This design was run with modified .lib files in place of the original ASAP7 PDK's. Gate delays, capacitances and power were changed (see the excerpt below), so these are not the results of the original ASAP7. The PDK's .lef, .gds and wire RC files are unchanged.

===== src/rtl/rs_decoder.sv =====
// -----------------------------------------------------------------------------
// rs_decoder
//   Systematic RS(68,64) decoder over GF(2^8) (field poly 0x11D, alpha = 0x02,
//   generator roots alpha^0..alpha^3). One parallel codeword is latched, the
//   four syndromes are accumulated one symbol per clock (Horner), the result
//   is classified as no-error / single-error / uncorrectable, and the
//   (corrected) message is presented with a one-cycle strobe.
//
//   Codeword index k = 0..63 -> cw_msg_in[k], k = 64..67 -> cw_parity_in[k-64].
//   Symbol k carries polynomial degree 67-k.
//
// Ports
//   clk               clock
//   rst               asynchronous, active-high reset
//   cw_msg_in         received message symbols   [N_MSG][8]
//   cw_parity_in      received parity symbols    [N_PAR][8]
//   cw_valid          codeword present
//   cw_ready          decoder idle, accepts a codeword this cycle
//   msg_out           corrected (or raw) message [N_MSG][8]
//   msg_valid         one-cycle result strobe
//   err_corrected     single error found and fixed
//   err_uncorrectable syndromes inconsistent with 0 or 1 errors
//   err_pos           codeword index of the corrected symbol (0..67)
//
//   Latency: accept at edge E0, msg_valid high after E70, next accept at E71.
// -----------------------------------------------------------------------------
module rs_decoder #(
    parameter int N_MSG = 64,   // only 64 supported
    parameter int N_PAR = 4     // only 4 supported
) (
    input  logic                  clk,
    input  logic                  rst,
    input  logic [N_MSG-1:0][7:0] cw_msg_in,
    input  logic [N_PAR-1:0][7:0] cw_parity_in,
    input  logic                  cw_valid,
    output logic                  cw_ready,
    output logic [N_MSG-1:0][7:0] msg_out,
    output logic                  msg_valid,
    output logic                  err_corrected,
    output logic                  err_uncorrectable,
    output logic [6:0]            err_pos
);

    localparam int N_SYM = N_MSG + N_PAR;   // 68

    typedef enum logic [1:0] {IDLE, SYND, EVAL, OUT} state_t;
    typedef enum logic [1:0] {CLS_NONE, CLS_SINGLE, CLS_UNC} cls_t;
    typedef logic [255:0][7:0] tbl_t;

    // ---------------------------------------------------------------- GF(2^8)
    // Multiply by alpha: shift left, fold bit 7 back with 0x1D.
    function automatic logic [7:0] mul_a1(input logic [7:0] v);
        mul_a1 = {v[6:0], 1'b0} ^ (v[7] ? 8'h1D : 8'h00);
    endfunction

    // exp table: EXP_T[i] = alpha^i for i = 0..254 (entry 255 wraps to 1).
    function automatic tbl_t gen_exp();
        tbl_t       t;
        logic [7:0] v;
        t = '0;
        v = 8'h01;
        for (int i = 0; i < 256; i++) begin
            t[i] = v;
            v    = mul_a1(v);
        end
        gen_exp = t;
    endfunction

    // log table: LOG_T[alpha^i] = i. LOG_T[0] is a don't-care (callers gate zero).
    function automatic tbl_t gen_log();
        tbl_t       t;
        logic [7:0] v;
        t = '0;
        v = 8'h01;
        for (int i = 0; i < 255; i++) begin
            t[v] = 8'(i);
            v    = mul_a1(v);
        end
        gen_log = t;
    endfunction

    localparam tbl_t EXP_T = gen_exp();
    localparam tbl_t LOG_T = gen_log();

    // General multiply: exponent sum mod 255, zero operand forces zero.
    function automatic logic [7:0] gf_mul(input logic [7:0] a, input logic [7:0] b);
        logic [8:0] s;
        s = {1'b0, LOG_T[a]} + {1'b0, LOG_T[b]};
        if (s >= 9'd255) s = s - 9'd255;
        if (a == 8'h00 || b == 8'h00) gf_mul = 8'h00;
        else                          gf_mul = EXP_T[s[7:0]];
    endfunction

    // ---------------------------------------------------------------- state
    state_t                 state_q;
    logic [N_MSG-1:0][7:0]  msg_q;
    logic [N_PAR-1:0][7:0]  par_q;
    logic [3:0][7:0]        s_q;        // S0..S3
    logic [6:0]             k_q;        // symbol counter during SYND
    cls_t                   cls_q;
    logic [6:0]             pos_q;

    logic [N_MSG-1:0][7:0]  msg_out_q;
    logic                   msg_valid_q;
    logic                   err_corrected_q;
    logic                   err_unc_q;
    logic [6:0]             err_pos_q;
    logic                   cw_ready_q;

    // ---------------------------------------------------------------- syndromes
    logic [7:0]      sym;
    logic [3:0][7:0] syn_d;

    always_comb begin
        sym = (k_q < 7'(N_MSG)) ? msg_q[k_q[5:0]] : par_q[k_q[1:0]];
        // S_j <= S_j * alpha^j ^ r_k : constant multiplies are chained xtimes.
        syn_d[0] = s_q[0] ^ sym;
        syn_d[1] = mul_a1(s_q[1]) ^ sym;
        syn_d[2] = mul_a1(mul_a1(s_q[2])) ^ sym;
        syn_d[3] = mul_a1(mul_a1(mul_a1(s_q[3]))) ^ sym;
    end

    // ---------------------------------------------------------------- classify
    logic       all_zero, all_nz, single_c;
    logic [7:0] s11, s02, s22, s13;
    logic [8:0] ldiff;
    logic [7:0] p_c;
    logic [6:0] pos_c;

    always_comb begin
        all_zero = (s_q == '0);
        all_nz   = (s_q[0] != 8'h00) && (s_q[1] != 8'h00) &&
                   (s_q[2] != 8'h00) && (s_q[3] != 8'h00);
        s11 = gf_mul(s_q[1], s_q[1]);
        s02 = gf_mul(s_q[0], s_q[2]);
        s22 = gf_mul(s_q[2], s_q[2]);
        s13 = gf_mul(s_q[1], s_q[3]);
        // For a single error e at degree d: S_j = e*alpha^(j*d), so S1/S0 = alpha^d.
        ldiff = {1'b0, LOG_T[s_q[1]]} + 9'd255 - {1'b0, LOG_T[s_q[0]]};
        p_c   = (ldiff >= 9'd255) ? 8'(ldiff - 9'd255) : ldiff[7:0];
        // Degrees above 67 lie outside the shortened code: not a single error.
        single_c = all_nz && (s11 == s02) && (s22 == s13) && (p_c <= 8'd67);
        pos_c    = 7'd67 - p_c[6:0];
    end

    // ---------------------------------------------------------------- FSM
    always_ff @(posedge clk or posedge rst) begin
        if (rst) begin
            state_q         <= IDLE;
            msg_q           <= '0;
            par_q           <= '0;
            s_q             <= '0;
            k_q             <= '0;
            cls_q           <= CLS_NONE;
            pos_q           <= '0;
            msg_out_q       <= '0;
            msg_valid_q     <= 1'b0;
            err_corrected_q <= 1'b0;
            err_unc_q       <= 1'b0;
            err_pos_q       <= '0;
            cw_ready_q      <= 1'b1;
        end else begin
            msg_valid_q <= 1'b0;
            case (state_q)
                IDLE: begin
                    if (cw_valid && cw_ready_q) begin
                        msg_q      <= cw_msg_in;
                        par_q      <= cw_parity_in;
                        s_q        <= '0;
                        k_q        <= '0;
                        cw_ready_q <= 1'b0;
                        state_q    <= SYND;
                    end
                end
                SYND: begin
                    s_q <= syn_d;
                    k_q <= k_q + 7'd1;
                    if (k_q == 7'(N_SYM - 1)) state_q <= EVAL;
                end
                EVAL: begin
                    pos_q <= '0;
                    if (all_zero) begin
                        cls_q <= CLS_NONE;
                    end else if (single_c) begin
                        cls_q <= CLS_SINGLE;
                        pos_q <= pos_c;
                    end else begin
                        cls_q <= CLS_UNC;
                    end
                    state_q <= OUT;
                end
                OUT: begin
                    // S0 is the error magnitude; parity positions never match
                    // a message index, so those pass the message unchanged.
                    for (int i = 0; i < N_MSG; i++) begin
                        msg_out_q[i] <= msg_q[i] ^
                            (((cls_q == CLS_SINGLE) && (pos_q == 7'(i))) ? s_q[0] : 8'h00);
                    end
                    msg_valid_q     <= 1'b1;
                    err_corrected_q <= (cls_q == CLS_SINGLE);
                    err_unc_q       <= (cls_q == CLS_UNC);
                    err_pos_q       <= (cls_q == CLS_SINGLE) ? pos_q : 7'd0;
                    cw_ready_q      <= 1'b1;
                    state_q         <= IDLE;
                end
                default: state_q <= IDLE;
            endcase
        end
    end

    assign cw_ready          = cw_ready_q;
    assign msg_out           = msg_out_q;
    assign msg_valid         = msg_valid_q;
    assign err_corrected     = err_corrected_q;
    assign err_uncorrectable = err_unc_q;
    assign err_pos           = err_pos_q;

endmodule


===== config.mk =====
export PLATFORM = asap7
export DESIGN_NAME = rs_decoder
export DESIGN_NICKNAME = d
export VERILOG_FILES = /design/src/rtl/rs_decoder.sv
export SDC_FILE = /design/constraint.sdc
export NUM_CORES = 2
export LEC_CHECK = 0
export BUFFER_PORTS_ARGS = -buffer_cell BUFx2_ASAP7_75t_R
export CAP_MARGIN = 20
export CELL_PAD_IN_SITES_DETAIL_PLACEMENT = 0
export CELL_PAD_IN_SITES_GLOBAL_PLACEMENT = 2
export CORE_MARGIN = 0.75
export CORE_UTILIZATION = 35
export CORNER = TC
export DETAILED_ROUTE_END_ITERATION = 6
export HOLD_SLACK_MARGIN = 5.0
export PLACE_DENSITY = 0.86
export RECOVER_POWER = 25
export SETUP_SLACK_MARGIN = 50.0
export SYNTH_ARGS = -nofsm -noshare
export SYNTH_HDL_FRONTEND = slang
export SYNTH_SLANG_ARGS = --single-unit
export TC_NLDM_LIB_FILES = /design/modified/asap7sc7p5t_AO_RVT_TT_nldm_211120.lib /design/modified/asap7sc7p5t_INVBUF_RVT_TT_nldm_220122.lib /design/modified/asap7sc7p5t_OA_RVT_TT_nldm_211120.lib /design/modified/asap7sc7p5t_SIMPLE_RVT_TT_nldm_211120.lib /design/modified/asap7sc7p5t_SEQ_RVT_TT_nldm_220123.lib

===== constraint.sdc =====
# times in ps, capacitances in fF
create_clock -name clk -period 7630 [get_ports clk]
set_input_delay 763 -clock clk [delete_from_list [all_inputs] [get_ports clk]]
set_output_delay 763 -clock clk [all_outputs]
set_load 1 [all_outputs]

===== asap7_excerpts/config.mk =====
# Excerpt of asap7/config.mk
# The design's config.mk overrides what is set with ?=.
export DONT_USE_CELLS          = *x1p*_ASAP7* *xp*_ASAP7*
export DONT_USE_CELLS          += SDF* ICG*
export PLACE_DENSITY ?= 0.60
export MIN_ROUTING_LAYER       ?= M2
export MIN_CLK_ROUTING_LAYER   ?= M4
export MAX_ROUTING_LAYER       ?= M7

===== asap7_excerpts/tech.lef =====
# Excerpt of asap7/lef/asap7_tech_1x_201209.lef
LAYER M1
  TYPE ROUTING ;
  DIRECTION VERTICAL ;
  PITCH 0.036 ;
  WIDTH 0.018 ;
END M1
LAYER M2
  TYPE ROUTING ;
  DIRECTION HORIZONTAL ;
  WIDTH 0.018 ;
  PITCH 0.045 0.036 ;
END M2
LAYER M3
  TYPE ROUTING ;
  DIRECTION VERTICAL ;
  PITCH 0.036 ;
  WIDTH 0.018 ;
END M3
LAYER M4
  TYPE ROUTING ;
  DIRECTION HORIZONTAL ;
  PITCH 0.048 ;
  WIDTH 0.024 ;
END M4
LAYER M5
  TYPE ROUTING ;
  DIRECTION VERTICAL ;
  PITCH 0.048 ;
  WIDTH 0.024 ;
END M5
LAYER M6
  TYPE ROUTING ;
  DIRECTION HORIZONTAL ;
  PITCH 0.064 ;
  WIDTH 0.032 ;
END M6
LAYER M7
  TYPE ROUTING ;
  DIRECTION VERTICAL ;
  PITCH 0.064 ;
  WIDTH 0.032 ;
  TYPE ROUTING ;
  DIRECTION VERTICAL ;
END M7
# Excerpt of asap7/lef/asap7sc7p5t_28_R_1x_220121a.lef
SITE asap7sc7p5t
  CLASS CORE ;
  SIZE 0.054 BY 0.270 ;
END asap7sc7p5t

===== asap7_excerpts/setRC.tcl =====
# Excerpt of asap7/setRC.tcl
# Resistance in kohm and capacitance in fF, per um of wire. Final timing uses extracted values instead.
set_layer_rc -layer M2 -resistance 4.62311E-02 -capacitance 1.84542E-01
set_layer_rc -layer M3 -resistance 3.63251E-02 -capacitance 1.53955E-01
set_layer_rc -layer M4 -resistance 2.03083E-02 -capacitance 1.89434E-01
set_layer_rc -layer M5 -resistance 1.93005E-02 -capacitance 1.71593E-01
set_layer_rc -layer M6 -resistance 1.18619E-02 -capacitance 1.76146E-01
set_layer_rc -layer M7 -resistance 1.25311E-02 -capacitance 1.47030E-01
set_wire_rc -signal -resistance 3.23151E-02 -capacitance 1.73323E-01
set_wire_rc -clock -resistance 5.13971E-02 -capacitance 1.44549E-01

===== asap7_excerpts/modified/cells.lib =====
/* Modified .lib (not the original ASAP7 values) */
/* An excerpt, not the whole library; the values are the modified ones that the flow read. It holds,
   for a selection of cell families, the type with the most instances after synthesis. It also
   covers part of the worst setup path after layout. Some of that path's arcs have their delay
   table, with only the index points near the path's slews and loads. Where several tables fit an
   arc's edges, the slowest sets its delay; tables that set no delay on this path are left out. The
   other tables are samples, cut to their first index points. All files have the units and
   conditions of the first. Other cells, attributes and tables are omitted. */
/* /design/modified/asap7sc7p5t_AO_RVT_TT_nldm_211120.lib (modified) */
library (asap7sc7p5t_AO_RVT_TT_nldm_211120) {
  delay_model : table_lookup;
  capacitive_load_unit (1,ff);
  leakage_power_unit : "1pW";
  time_unit : "1ps";
  voltage_unit : "1V";
  nom_voltage : 0.7;
  lu_table_template (delay_template_7x7_x1) {
    variable_1 : input_net_transition;
    variable_2 : total_output_net_capacitance;
  }
  power_lut_template (power_template_7x7_x1) {
    variable_1 : input_transition_time;
    variable_2 : total_output_net_capacitance;
  }
  cell (AO21x1_ASAP7_75t_R) {
    area : 0.08748;
    leakage_power () {
      value : 180.786;
    }
    pin (Y) {
      direction : output;
      function : "(A1 * A2) + (B)";
      internal_power () {
        related_pin : "B";
        when : "(!A1 * !A2)";
        rise_power (power_template_7x7_x1) {
          index_1 ("5, 10");
          index_2 ("0.72, 1.44");
          values ( \
            "0.0788362, 0.0819983", \
            "0.0755914, 0.0785749" \
          );
        }
      }
    }
    pin (A1) {
      direction : input;
      capacitance : 0.561585;
    }
    pin (A2) {
      direction : input;
      capacitance : 0.57572;
    }
    pin (B) {
      direction : input;
      capacitance : 0.576444;
    }
  }
  cell (AOI22x1_ASAP7_75t_R) {
    area : 0.1458;
    pin (Y) {
      direction : output;
      function : "(!A1 * !B1) + (!A1 * !B2) + (!A2 * !B1) + (!A2 * !B2)";
      timing () {
        related_pin : "A2";
        timing_sense : negative_unate;
        timing_type : combinational;
        when : "(A1 * !B1 * B2)";
        cell_fall (delay_template_7x7_x1) {
          index_1 ("20, 40, 80");
          index_2 ("0.72, 1.44");
          values ( \
            "17.5408, 21.4161", \
            "22.4434, 27.598", \
            "28.8768, 35.8978" \
          );
        }
      }
    }
    pin (A1) {
      direction : input;
      capacitance : 1.08196;
    }
    pin (A2) {
      direction : input;
      capacitance : 1.21752;
    }
    pin (B1) {
      direction : input;
      capacitance : 0.98723;
    }
    pin (B2) {
      direction : input;
      capacitance : 1.13256;
    }
  }
}
/* /design/modified/asap7sc7p5t_INVBUF_RVT_TT_nldm_220122.lib (modified) */
library (asap7sc7p5t_INVBUF_RVT_TT_nldm_211120) {
  lu_table_template (delay_template_7x7_x1) {
    variable_1 : input_net_transition;
    variable_2 : total_output_net_capacitance;
  }
  cell (BUFx2_ASAP7_75t_R) {
    area : 0.0729;
    leakage_power () {
      value : 170.532;
    }
    pin (Y) {
      direction : output;
      function : "A";
    }
    pin (A) {
      direction : input;
      capacitance : 0.641135;
    }
  }
  cell (BUFx3_ASAP7_75t_R) {
    area : 0.08748;
    pin (Y) {
      direction : output;
      function : "A";
      timing () {
        related_pin : "A";
        timing_sense : positive_unate;
        timing_type : combinational;
        cell_rise (delay_template_7x7_x1) {
          index_1 ("10, 20");
          index_2 ("23.04, 46.08, 92.16");
          values ( \
            "57.7708, 95.3339, 170.308", \
            "61.6578, 99.225, 174.191" \
          );
        }
      }
    }
    pin (A) {
      direction : input;
      capacitance : 0.755508;
    }
  }
  cell (INVx1_ASAP7_75t_R) {
    area : 0.04374;
    leakage_power () {
      value : 58.321;
    }
    pin (Y) {
      direction : output;
      function : "!A";
    }
    pin (A) {
      direction : input;
      capacitance : 0.750113;
    }
  }
  cell (INVx2_ASAP7_75t_R) {
    area : 0.05832;
    pin (Y) {
      direction : output;
      function : "!A";
      timing () {
        related_pin : "A";
        timing_sense : negative_unate;
        timing_type : combinational;
        cell_fall (delay_template_7x7_x1) {
          index_1 ("80, 160");
          index_2 ("23.04, 46.08");
          values ( \
            "86.2364, 133.294", \
            "116.472, 170.539" \
          );
        }
      }
    }
    pin (A) {
      direction : input;
      capacitance : 1.4433;
    }
  }
}
/* /design/modified/asap7sc7p5t_OA_RVT_TT_nldm_211120.lib (modified) */
library (asap7sc7p5t_OA_RVT_TT_nldm_211120) {
  lu_table_template (delay_template_7x7_x1) {
    variable_1 : input_net_transition;
    variable_2 : total_output_net_capacitance;
  }
  power_lut_template (power_template_7x7_x1) {
    variable_1 : input_transition_time;
    variable_2 : total_output_net_capacitance;
  }
  cell (OA21x2_ASAP7_75t_R) {
    area : 0.10206;
    leakage_power () {
      value : 254.285;
    }
    pin (Y) {
      direction : output;
      function : "(A1 * B) + (A2 * B)";
      internal_power () {
        related_pin : "B";
        when : "(!A1 * A2)";
        rise_power (power_template_7x7_x1) {
          index_1 ("5, 10, 20");
          index_2 ("1.44, 2.88");
          values ( \
            "0.13044, 0.136744", \
            "0.127659, 0.133773", \
            "0.124517, 0.127347" \
          );
        }
      }
    }
    pin (A1) {
      direction : input;
      capacitance : 0.637887;
    }
    pin (A2) {
      direction : input;
      capacitance : 0.672625;
    }
    pin (B) {
      direction : input;
      capacitance : 0.658552;
    }
  }
  cell (OAI22x1_ASAP7_75t_R) {
    area : 0.1458;
    pin (Y) {
      direction : output;
      function : "(!A1 * !A2) + (!B1 * !B2)";
      timing () {
        related_pin : "A2";
        timing_sense : negative_unate;
        timing_type : combinational;
        when : "(!A1 * B1 * !B2)";
        cell_rise (delay_template_7x7_x1) {
          index_1 ("20, 40, 80");
          index_2 ("1.44, 2.88, 5.76");
          values ( \
            "13.7341, 18.2113, 27.1062", \
            "17.8046, 23.2484, 32.3267", \
            "23.3395, 30.5774, 41.9121" \
          );
        }
      }
    }
    pin (A1) {
      direction : input;
      capacitance : 1.23081;
    }
    pin (A2) {
      direction : input;
      capacitance : 1.38943;
    }
    pin (B1) {
      direction : input;
      capacitance : 1.12556;
    }
    pin (B2) {
      direction : input;
      capacitance : 1.29006;
    }
  }
}
/* /design/modified/asap7sc7p5t_SIMPLE_RVT_TT_nldm_211120.lib (modified) */
library (asap7sc7p5t_SIMPLE_RVT_TT_nldm_211120) {
  lu_table_template (delay_template_7x7_x1) {
    variable_1 : input_net_transition;
    variable_2 : total_output_net_capacitance;
  }
  cell (AND2x2_ASAP7_75t_R) {
    area : 0.08748;
    leakage_power () {
      value : 203.709;
    }
    pin (Y) {
      direction : output;
      function : "(A * B)";
    }
    pin (A) {
      direction : input;
      capacitance : 0.463993;
    }
    pin (B) {
      direction : input;
      capacitance : 0.505269;
    }
  }
  cell (AND4x1_ASAP7_75t_R) {
    area : 0.10206;
    pin (Y) {
      direction : output;
      function : "(A * B * C * D)";
      timing () {
        related_pin : "B";
        timing_sense : positive_unate;
        timing_type : combinational;
        cell_rise (delay_template_7x7_x1) {
          index_1 ("80, 160, 320");
          index_2 ("0.72, 1.44");
          values ( \
            "36.1554, 39.8471", \
            "43.9991, 47.833", \
            "55.4592, 59.7618" \
          );
        }
      }
    }
    pin (A) {
      direction : input;
      capacitance : 0.570835;
    }
    pin (B) {
      direction : input;
      capacitance : 0.53042;
    }
    pin (C) {
      direction : input;
      capacitance : 0.527332;
    }
    pin (D) {
      direction : input;
      capacitance : 0.545068;
    }
  }
  cell (FAx1_ASAP7_75t_R) {
    area : 0.20412;
    pin (CON) {
      direction : output;
      function : "(!A * !B) + (!A * !CI) + (!B * !CI)";
      timing () {
        related_pin : "CI";
        timing_sense : negative_unate;
        timing_type : combinational;
        when : "(A * !B)";
        cell_fall (delay_template_7x7_x1) {
          index_1 ("40, 80");
          index_2 ("0.72, 1.44, 2.88, 5.76");
          values ( \
            "20.5309, 24.9303, 32.0576, 46.1283", \
            "26.8183, 32.5487, 42.045, 57.6087" \
          );
        }
      }
    }
    pin (SN) {
      direction : output;
      function : "(A * B * !CI) + (A * !B * CI) + (!A * B * CI) + (!A * !B * !CI)";
    }
    pin (A) {
      direction : input;
      capacitance : 1.58946;
    }
    pin (B) {
      direction : input;
      capacitance : 1.73714;
    }
    pin (CI) {
      direction : input;
      capacitance : 1.30018;
    }
  }
  cell (MAJx2_ASAP7_75t_R) {
    area : 0.13122;
    leakage_power () {
      value : 175.01;
    }
    pin (Y) {
      direction : output;
      function : "(A * B) + (A * C) + (B * C)";
    }
    pin (A) {
      direction : input;
      capacitance : 0.519928;
    }
    pin (B) {
      direction : input;
      capacitance : 0.981108;
    }
    pin (C) {
      direction : input;
      capacitance : 0.834339;
    }
  }
  cell (NAND2x1_ASAP7_75t_R) {
    area : 0.08748;
    leakage_power () {
      value : 94.8849;
    }
    pin (Y) {
      direction : output;
      function : "(!A) + (!B)";
      timing () {
        related_pin : "A";
        timing_sense : negative_unate;
        timing_type : combinational;
        cell_rise (delay_template_7x7_x1) {
          index_1 ("5, 10");
          index_2 ("0.72, 1.44, 2.88");
          values ( \
            "12.0374, 15.4759, 22.1824", \
            "14.0273, 17.5786, 24.2628" \
          );
        }
      }
    }
    pin (A) {
      direction : input;
      capacitance : 0.950576;
    }
    pin (B) {
      direction : input;
      capacitance : 0.950718;
    }
  }
  cell (NOR2x1_ASAP7_75t_R) {
    area : 0.08748;
    leakage_power () {
      value : 109.964;
    }
    pin (Y) {
      direction : output;
      function : "(!A * !B)";
      timing () {
        related_pin : "A";
        timing_sense : negative_unate;
        timing_type : combinational;
        cell_rise (delay_template_7x7_x1) {
          index_1 ("5, 10, 20");
          index_2 ("0.72, 1.44, 2.88");
          values ( \
            "8.07165, 10.5117, 15.3186", \
            "9.37932, 11.8386, 16.6705", \
            "11.4555, 14.1921, 19.0499" \
          );
        }
      }
    }
    pin (A) {
      direction : input;
      capacitance : 1.13154;
    }
    pin (B) {
      direction : input;
      capacitance : 1.14941;
    }
  }
  cell (OR3x1_ASAP7_75t_R) {
    area : 0.08748;
    leakage_power () {
      value : 82.9807;
    }
    pin (Y) {
      direction : output;
      function : "(A) + (B) + (C)";
      timing () {
        related_pin : "A";
        timing_sense : positive_unate;
        timing_type : combinational;
        cell_rise (delay_template_7x7_x1) {
          index_1 ("5, 10");
          index_2 ("0.72, 1.44");
          values ( \
            "10.1116, 12.4374", \
            "11.3851, 13.7065" \
          );
        }
      }
    }
    pin (A) {
      direction : input;
      capacitance : 0.627;
    }
    pin (B) {
      direction : input;
      capacitance : 0.586246;
    }
    pin (C) {
      direction : input;
      capacitance : 0.586549;
    }
  }
  cell (TIEHIx1_ASAP7_75t_R) {
    area : 0.04374;
    leakage_power () {
      value : 1.21003;
    }
    pin (H) {
      direction : output;
      function : "1";
    }
  }
  cell (XNOR2x2_ASAP7_75t_R) {
    area : 0.16038;
    leakage_power () {
      value : 250.729;
    }
    pin (Y) {
      direction : output;
      function : "(A * B) + (!A * !B)";
      timing () {
        related_pin : "B";
        timing_sense : positive_unate;
        timing_type : combinational;
        when : "A";
        cell_fall (delay_template_7x7_x1) {
          index_1 ("10, 20");
          index_2 ("1.44, 2.88, 5.76");
          values ( \
            "21.6405, 24.5016, 29.1826", \
            "23.5592, 26.4253, 31.1036" \
          );
        }
      }
    }
    pin (A) {
      direction : input;
      capacitance : 1.16719;
    }
    pin (B) {
      direction : input;
      capacitance : 1.12842;
    }
  }
}
/* /design/modified/asap7sc7p5t_SEQ_RVT_TT_nldm_220123.lib (modified) */
library (asap7sc7p5t_SEQ_RVT_TT_nldm_220123) {
  lu_table_template (delay_template_7x7) {
    variable_1 : input_net_transition;
    variable_2 : total_output_net_capacitance;
  }
  power_lut_template (passive_power_template_7x1) {
    variable_1 : input_transition_time;
  }
  cell (DFFASRHQNx1_ASAP7_75t_R) {
    area : 0.37908;
    leakage_power () {
      value : 360.694;
    }
    pin (QN) {
      direction : output;
      function : "IQN";
      timing () {
        related_pin : "CLK";
        timing_sense : non_unate;
        timing_type : rising_edge;
        cell_rise (delay_template_7x7) {
          index_1 ("10, 20, 40");
          index_2 ("2.88, 5.76");
          values ( \
            "62.7266, 75.9881", \
            "65.8883, 79.1452", \
            "71.1279, 84.3886" \
          );
        }
      }
    }
    pin (CLK) {
      direction : input;
      capacitance : 0.573995;
      internal_power () {
        when : "(!D * !RESETN * !SETN * !QN)";
        rise_power (passive_power_template_7x1) {
          index_1 ("5, 10, 20");
          values ( \
            "0.229632, 0.227133, 0.222936" \
          );
        }
      }
    }
    pin (D) {
      direction : input;
      capacitance : 0.696482;
    }
    pin (RESETN) {
      direction : input;
      capacitance : 0.91734;
    }
    pin (SETN) {
      direction : input;
      capacitance : 1.33852;
    }
    ff (IQN,IQNN) {
      clear : "!SETN";
      clocked_on : "CLK";
      next_state : "!D";
      preset : "!RESETN";
    }
  }
}

# results with the modified .lib
# [Word level (Yosys, flattened, before mapping)]
# Memory sizes are Yosys's and may differ from the RTL's.
# Index checks and enable logic that the tools add are counted.
# W data, S select, Z words.
[classes] addsub=13 magnitude_cmp=17 n_eq_ne=73 n_mux=107 bitwise_logic=74 n_reduce_logical=90
[ops] operator="$mux W8" count=84
[ops] operator="$xor A8 B8 Y8" count=68
[ops] operator="$eq A7 B6 Y1 const B" count=32
[ops] operator="$eq A7 B5 Y1 const B" count=16
[ops] operator="$lt A8 B9 Y1 const B" count=8
[ops] operator="$logic_and A1 B1 Y1" count=71
[ops] operator="$pmux W32 S2" count=1
[ops] operator="$eq A7 B4 Y1 const B" count=8
[ops] operator="$bmux W8 S6" count=1
[ops] operator="$xor A8 B5 Y8" count=6
[ops] operator="$ge A9 B8 Y1 const B" count=5
[ops] operator="$sub A8 B8 Y8 const B" count=5
[ops] operator="$add A8 B8 Y9" count=4
[ops] operator="$logic_not A32 Y1" count=1
[ops] operator="$logic_not A8 Y1" count=4
[ops] operator="$mux W32" count=1
[ops] operator="$reduce_bool A8 Y1" count=4
[ops] operator="$mux W5" count=6
[ops] operator="$eq A7 B3 Y1 const B" count=4
[ops] operator="$mux W7" count=4
[ops] operator="$bmux W8 S2" count=1
[ops] operator="$eq A8 B8 Y1" count=2
[ops] operator="$eq A7 B2 Y1 const B" count=2
[ops] operator="$pmux W7 S2" count=1
[ops] operator="22 further kinds" count=35
[word_totals] regBits=1117 romBits=16384 in_bits=547 output_inout_bits=523 wordCells=527 memories=8
[memory_table] name="(no name shown)" depth=256 word_bits=8 read_ports=1 rd_ports_with_merged_regs=0 wr=0 line="139" rtl="ldiff = {1'b0, LOG_T[s_q[1]]} + 9'd255 - {1'b0, LOG_T[s_q[0]]};"
[memory_table] name="(no name shown)" depth=256 word_bits=8 read_ports=1 rd_ports_with_merged_regs=0 wr=0 line="139"
[memory_table] name="(no name shown)" depth=256 word_bits=8 read_ports=1 rd_ports_with_merged_regs=0 wr=0 line="91" rtl="else gf_mul = EXP_T[s[7:0]];"
[memory_table] name="(no name shown)" depth=256 word_bits=8 read_ports=1 rd_ports_with_merged_regs=0 wr=0 line="88" rtl="s = {1'b0, LOG_T[a]} + {1'b0, LOG_T[b]};"
[memory_table] name="(no name shown)" depth=256 word_bits=8 read_ports=1 rd_ports_with_merged_regs=0 wr=0 line="91"
[memory_table] name="(no name shown)" depth=256 word_bits=8 read_ports=1 rd_ports_with_merged_regs=0 wr=0 line="88"
[memory_table] name="2 more memories"

# [Longest topological paths before layout]
[logic_depth] word_depth=14 mapped_depth=34 mapped_depth_nobuf=26

# [Worst setup path before layout]
# Ideal clock, no wire load.
[synth_timing] path_kind="register to register" start="register s_q[10] (netlist name)" end="register pos_q[1]" setup_time_ps=26.8 arrival_ps=1225.8 required_ps=7603.2 setup_slack_ps=6377.4 path_stages_with_launch=31 path_buffers=8 period_less_slack_ps=1252.6 cell_sequence="DFFASRHQNx1 BUFx3 BUFx2 BUFx2 AO21x1 AO21x1 OA31x2 AOI22x1 INVx2 BUFx2 BUFx2 BUFx2 FAx1 INVx1 MAJx2 AO221x1 AO31x2 AO21x1 AO31x2 BUFx6f AOI21x1 BUFx4f AND3x1 NOR2x1 AO33x2 AOI21x1 AO211x2 XNOR2x2 AOI211x1 AND4x1 AO32x1"
[synth_between] elab_chain_len=14 elab_cells_between_ends=37 cone_classes="8 x add/sub; 4 x order compare; 2 x eq/ne; 10 x mux; 10 x reduce/logical; 3 x memory"
[synth_lines] element="start, declared" line="98" rtl="logic [3:0][7:0] s_q;"
[synth_lines] element="start signal, assigned" line="176" rtl="s_q <= syn_d;"
[synth_lines] element="$mem_v2 Z256 W8"
[synth_lines] element="$mux W8 (not written as such)" line="139"
[synth_lines] element="$add A8 B8 Y9" line="88"
[synth_lines] element="$sub A8 B8 Y8 / $ge A9 B8 Y1 (equally long branches)" line="89" rtl="if (s >= 9'd255) s = s - 9'd255;"
[synth_lines] element="$mux W8" line="89"
[synth_lines] element="$mem_v2 Z256 W8"
[synth_lines] element="$mux W8 (not written as such)" line="91"
[synth_lines] element="$mux W8" line="90" rtl="if (a == 8'h00 || b == 8'h00) gf_mul = 8'h00;"
[synth_lines] element="$eq A8 B8 Y1" line="142" rtl="single_c = all_nz && (s11 == s02) && (s22 == s13) && (p_c <= 8'd67);"
[synth_lines] element="$logic_and A1 B1 Y1 (3 in a row)" line="142"
[synth_lines] element="$mux W7" line="184" rtl="end else if (single_c) begin"
[synth_lines] element="$mux W7 *" line="182" rtl="if (all_zero) begin"
[synth_lines] element="end signal, assigned" line="186" rtl="pos_q <= pos_c;"
[synth_lines] element="end, declared" line="101" rtl="logic [6:0] pos_q;"
# Mark *: on every way between the ends. The rest lies on a longest branch, timed or not. The select of a mux whose other input is x is not followed.
# A chain may end at the register's enable or synchronous reset.

# [Worst setup path after layout]
[layout_timing] start="register s_q[11] (netlist name)" end="register pos_q[5]"
# The elaborated chain is that of the path after synthesis.

# [Cells and area after synthesis, for the excerpt's cell types]
[synth_cell_usage] cell_type="AO21x1" count=1341 area_um2=117.311
[synth_cell_usage] cell_type="DFFASRHQNx1" count=1117 area_um2=423.432
[synth_cell_usage] cell_type="BUFx2" count=1014 area_um2=73.921
[synth_cell_usage] cell_type="NAND2x1" count=920 area_um2=80.482
[synth_cell_usage] cell_type="OA21x2" count=904 area_um2=92.262
[synth_cell_usage] cell_type="AND2x2" count=864 area_um2=75.583
[synth_cell_usage] cell_type="INVx1" count=851 area_um2=37.223
[synth_cell_usage] cell_type="XNOR2x2" count=502 area_um2=80.511
[synth_cell_usage] cell_type="OR3x1" count=474 area_um2=41.466
[synth_cell_usage] cell_type="NOR2x1" count=192 area_um2=16.796
[synth_cell_usage] cell_type="AND4x1" count=72 area_um2=7.348
[synth_cell_usage] cell_type="BUFx3" count=65 area_um2=5.686
[synth_cell_usage] cell_type="OAI22x1" count=50 area_um2=7.290
[synth_cell_usage] cell_type="AOI22x1" count=48 area_um2=6.998
[synth_cell_usage] cell_type="MAJx2" count=21 area_um2=2.756
[synth_cell_usage] cell_type="INVx2" count=11 area_um2=0.642
[synth_cell_usage] cell_type="FAx1" count=8 area_um2=1.633
[synth_cell_usage] cell_type="TIEHIx1" count=1 area_um2=0.044
[synth_cell_usage] cell_type="other types (31)" count=2725 area_um2=317.319
[synth_cell_usage] cell_type="total" count=11180 area_um2=1388.701

# [Slew, load and delay along the final worst setup path]
# With extracted wires. A load is pins plus wire; the timer also models wire resistance, so a delay can differ from the table's value at that load.
[layout_path_start] path_kind="register to register" launch_clock_arrival_ps=161.4
[layout_arcs] cell_type="DFFASRHQNx1" pins="CLK->QN" edges="rise->rise" input_wire_delay_ps=0.0 input_slew_ps=23.1 load_fF=4.04 arc_delay_ps=71.9
[layout_arcs] cell_type="BUFx6f" pins="A->Y" edges="rise->rise" input_wire_delay_ps=0.3 input_slew_ps=47.4 load_fF=69.05 arc_delay_ps=73.1
[layout_arcs] cell_type="INVx2" pins="A->Y" edges="rise->fall" input_wire_delay_ps=5.5 input_slew_ps=149.6 load_fF=29.17 arc_delay_ps=124.1
[layout_arcs] cell_type="AO21x1" pins="A2->Y" edges="fall->fall" input_wire_delay_ps=8.7 input_slew_ps=169.8 load_fF=0.65 arc_delay_ps=64.9
[layout_arcs] cell_type="AO222x2" pins="C1->Y" edges="fall->fall" input_wire_delay_ps=0.0 input_slew_ps=19.2 load_fF=0.91 arc_delay_ps=59.9
[layout_arcs] cell_type="AO21x1" pins="A2->Y" edges="fall->fall" input_wire_delay_ps=0.1 input_slew_ps=21.3 load_fF=1.51 arc_delay_ps=38.7
[layout_arcs] cell_type="OAI22x1" pins="A2->Y" edges="fall->rise" input_wire_delay_ps=0.2 input_slew_ps=24.4 load_fF=1.49 arc_delay_ps=14.8
[layout_arcs] cell_type="AOI22x1" pins="A2->Y" edges="rise->fall" input_wire_delay_ps=0.2 input_slew_ps=29.7 load_fF=0.78 arc_delay_ps=20.3
[layout_arcs] cell_type="BUFx3" pins="A->Y" edges="fall->fall" input_wire_delay_ps=0.0 input_slew_ps=37.4 load_fF=29.30 arc_delay_ps=64.2
[layout_arcs] cell_type="INVx2" pins="A->Y" edges="fall->rise" input_wire_delay_ps=15.6 input_slew_ps=108.1 load_fF=7.67 arc_delay_ps=61.7
[layout_arcs] cell_type="FAx1" pins="CI->CON" edges="rise->fall" input_wire_delay_ps=1.1 input_slew_ps=77.0 load_fF=2.20 arc_delay_ps=36.9
[layout_arcs] cell_type="INVx1" pins="A->Y" edges="fall->rise" input_wire_delay_ps=0.1 input_slew_ps=44.3 load_fF=0.65 arc_delay_ps=20.0
[layout_arcs] cell_type="[4 not listed]"
[layout_arcs] cell_type="AO31x2" pins="B->Y" edges="rise->rise" input_wire_delay_ps=0.7 input_slew_ps=231.9 load_fF=21.46 arc_delay_ps=157.9
[layout_arcs] cell_type="AO21x2" pins="A2->Y" edges="rise->rise" input_wire_delay_ps=1.8 input_slew_ps=155.8 load_fF=0.83 arc_delay_ps=64.0
[layout_arcs] cell_type="BUFx3" pins="A->Y" edges="rise->rise" input_wire_delay_ps=0.1 input_slew_ps=19.8 load_fF=57.37 arc_delay_ps=101.7
[layout_arcs] cell_type="OA21x2" pins="B->Y" edges="rise->rise" input_wire_delay_ps=30.3 input_slew_ps=251.4 load_fF=2.17 arc_delay_ps=40.4
[layout_arcs] cell_type="AO22x1" pins="A2->Y" edges="rise->rise" input_wire_delay_ps=0.1 input_slew_ps=15.3 load_fF=2.74 arc_delay_ps=48.9
[layout_arcs] cell_type="AOI22x1" pins="A2->Y" edges="rise->fall" input_wire_delay_ps=0.3 input_slew_ps=47.5 load_fF=0.61 arc_delay_ps=22.8
[layout_arcs] cell_type="AO221x1" pins="A1->Y" edges="fall->fall" input_wire_delay_ps=0.0 input_slew_ps=48.0 load_fF=1.11 arc_delay_ps=55.8
[layout_arcs] cell_type="AO211x2" pins="C->Y" edges="fall->fall" input_wire_delay_ps=0.1 input_slew_ps=22.7 load_fF=1.46 arc_delay_ps=39.6
[layout_arcs] cell_type="XNOR2x2" pins="B->Y" edges="fall->fall" input_wire_delay_ps=0.3 input_slew_ps=15.7 load_fF=1.70 arc_delay_ps=23.2
[layout_arcs] cell_type="AOI211x1" pins="C->Y" edges="fall->rise" input_wire_delay_ps=0.1 input_slew_ps=10.5 load_fF=4.67 arc_delay_ps=52.6
[layout_arcs] cell_type="AND4x1" pins="B->Y" edges="rise->rise" input_wire_delay_ps=0.8 input_slew_ps=100.7 load_fF=0.77 arc_delay_ps=38.4
[layout_arcs] cell_type="AO32x1" pins="A3->Y" edges="rise->rise" input_wire_delay_ps=0.1 input_slew_ps=14.2 load_fF=0.99 arc_delay_ps=37.7
[layout_path_end] arrival_ps=1821.0 required_ps=7749.2 setup_slack_ps=5928.2

# results with the modified .lib
==> results.md <==
* CTS buffer count at 70
* Overflow after GRT at 0
* Commonest non-fill, non-tap cell in the layout: AO21x1
* Postcts setup bufs at 0
* Mapped Cells at 11200
* Post-Syn Area at 1390 µm²
* Critical Path Source Type: register
* Syn avg cell area at 0.124 µm²
* Leak at 2030 nW
* # DRC at 0
* CORE AREA at 3960 µm²
* Final setup viols at 0
* Max-Cap Viols at 0
* Worst path required time at 7749 ps
* Post-DR wirelength/cell at 4.04 µm
* Starting Density at 0.351
* Library cells used by synthesis at 49
* Clk slew on worst S/H paths at 23 ps
* Max_slew headroom at -0.738
* Power Dens Cells at 183 nW/µm²
* Endpoints failing hold at 0
* Worst path slowest cell: AO31x2
* Commonest non-fill, non-tap cells in the layout: 1339 x AO21x1, 1117 x DFFASRHQNx1, 1117 x TIEHIx1
* Die width at 64.5 µm
* Slowest cell delay on critical path at 158 ps
* Syn. warnings at 1
* Maximum clock path buffer count at 4
* RSZ-0062 raised after global routing: false
* Worst Setup Path Type: register to register
* CP most frequent cell: AO21x1
* Routed Antenna Nets at 0
* Vias in the first global route at 98300
* Total number of vias at 122000
* Max frequency at 588 MHz
* First-pass GRT wire length at 72800 µm
* GPL Wtd Cong at 0.639
* CTS tree: built
* Post-synthesis sequential area ratio at 0.305
* Clock sinks at 1117
* Flops & latches, synth at 1117
* ANT cells at 0
* Run status: finished with violations
* Fin Clk Skew at 31.4 ps
* Routed vias/inst at 9.22
* Failing checks: max-slew violations
* Final core utilization at 0.382
* CP Max Fanout at 78
* Worst Path Arrival at 1821 ps
* Period utilization at 0.223
* Total power at 0.276 mW
* Fill cells at 20200
* Worst vdd ir at 255 µV
* Crit path time final at 1702 ps
* CTS-repair resized insts at 0
* Setup_tns at 0 ps
* Ports at 1070
* WL final at 53700 µm
* All-layer global routing usage at 0.146
* Worst-Skew Late Latency at 166 ps
* Clk root buf: BUFx16f
* Iteration count of the initial detailed-routing pass at 5
* DR iter-0 viols at 3735
* Kind of end point of the critical path: register
* Fin nets at 13100
* Area Overhead vs Synth at 8.85%
* Share of layout cells above drive strength 1 at 0.374
* Post-cts hold buffer count at 0
* Worst Tran Pin Value at 556 ps
* DIE HEIGHT at 64.5 µm
* Worst hold path class: register to register
* Ys flop type: DFFASRHQNx1
* Port Buffer Count at 1069
* Die area at 4160 µm²
* Standard-cell rows at 233
* Async set-reset flop share out of synthesis at 1.00
* Slew Viols, Final at 442
* H-tree depth at 3
* HPWL after DPL at 37700 µm
* Pin count of the biggest net entering global routing at 109
## logic make-up after synthesis
kind of cell               Yosys count  synth area share
AOI/OAI and AO/OA                 3875             0.308
xor gates and xnor gates           549            0.0634
adders and majority gates           29           0.00316
buffers and inverters             1959            0.0862
DFF                               1117             0.305
other                                1         0.0000315
and+or+nand+nor                   3650             0.234
## routing by layer
metal,share of wire,routed length (µm),GRT usage
M5,0.033,1760,0.0289
M4,0.15,7900,0.0564
M6,0.00034,18,0.000236
M7,0.00030,16,0.000368
M2,0.35,18700,0.342
M3,0.47,25200,0.288
## sequential cells by signal (all words and copies together), names as in the netlist, 2 cells and up
signal	count
s_q	32
state_q	2
par_q	32
err_pos	7
msg_q	512
msg_out	512
pos_q	7
k_q	7
cls_q	2
## metrics by stage
step / instance area (µm²) / worst slack (ps) / hold slack [ps] / cells
2_1_floorplan: 1440 / 300 / 51.7 / 12300
3_3_place_gp: 1470 / 6006 / 53.2 / 13200
3_5_place_dp: 1470 / 5997 / 53.3 / 13200
4_1_cts: 1510 / 5969 / 53.6 / 13300
5_1_grt: 1510 / 5896 / 54.5 / 13300
6_report: 1510 / 5928 / 53.3 / 13300
## worst max-delay path: cells and delay by family (launching register included)
kind,cells,cell delay [ps]
adders and majority gates,2,62
xor gates and xnor gates,1,23
buffers and inverters,6,445
AOI/OAI and AO/OA,17,951
and+or+nand+nor,1,38
DFF,1,72
## Yosys cell counts, drive strengths merged (28+ instances only)
master        n  share of area
XNOR2       502          0.058
OAI22        50         0.0052
AOI21       135          0.011
OA22         30         0.0031
OA211       479          0.040
AO21       1343          0.085
AO221       185          0.019
NAND2       920          0.058
AO32        159          0.013
OR4          61         0.0045
AO31         28         0.0047
AO22         55         0.0052
AND3        722          0.045
AND2        864          0.054
DFFASRHQN  1117           0.30
NOR2        192          0.012
OR2         281          0.018
INV         864          0.027
OAI21       249          0.021
AOI211       49         0.0062
AND4         72         0.0053
AOI22        48         0.0050
XOR2         47         0.0054
OR3         474          0.030
AOI221       36         0.0053
BUF        1095          0.059
OA21        904          0.066
## layout make-up
class | instances | area (µm²) | area share
flip-flops and latches | 1117 | 423 | 0.280
clock inverters | 22 | 3.16 | 0.00209
inverters | 864 | 38.6 | 0.0256
multi-input cells | 8103 | 846 | 0.559
tie cells | 1117 | 48.9 | 0.0323
well taps | 701 | 20.4 | 0.0135
clock buffers | 99 | 34.2 | 0.0227
repair buffers | 1258 | 97.2 | 0.0643
## worst paths after layout
kind	depth (start not counted)	endpoint	slack [ps]	from
min in group asynchronous	2	msg_q[229]$_DFFE_PP0P_	687	rst
worst min register to register	1	err_pos[1]$_DFFE_PP0P_	53	err_pos[1]$_DFFE_PP0P_
worst max-delay path	27	pos_q[5]$_DFFE_PP0P_	5928	s_q[11]$_DFFE_PP0P_
max in group asynchronous	7	msg_out[430]$_DFFE_PP0P_	6178	rst
worst min-delay path	1	err_pos[1]$_DFFE_PP0P_	53	err_pos[1]$_DFFE_PP0P_
worst max register to register	27	pos_q[5]$_DFFE_PP0P_	5928	s_q[11]$_DFFE_PP0P_
## where the power goes
part / total (mW) / internal [mW] / switching (mW) / leakage (nW)
Combinational: 0.0172 / 0.00314 / 0.0123 / 1730
Sequential: 0.0971 / 0.0968 / 0 / 230
Clock: 0.162 / 0.0796 / 0.0822 / 72.2
Power figures use the tool's default switching activity.
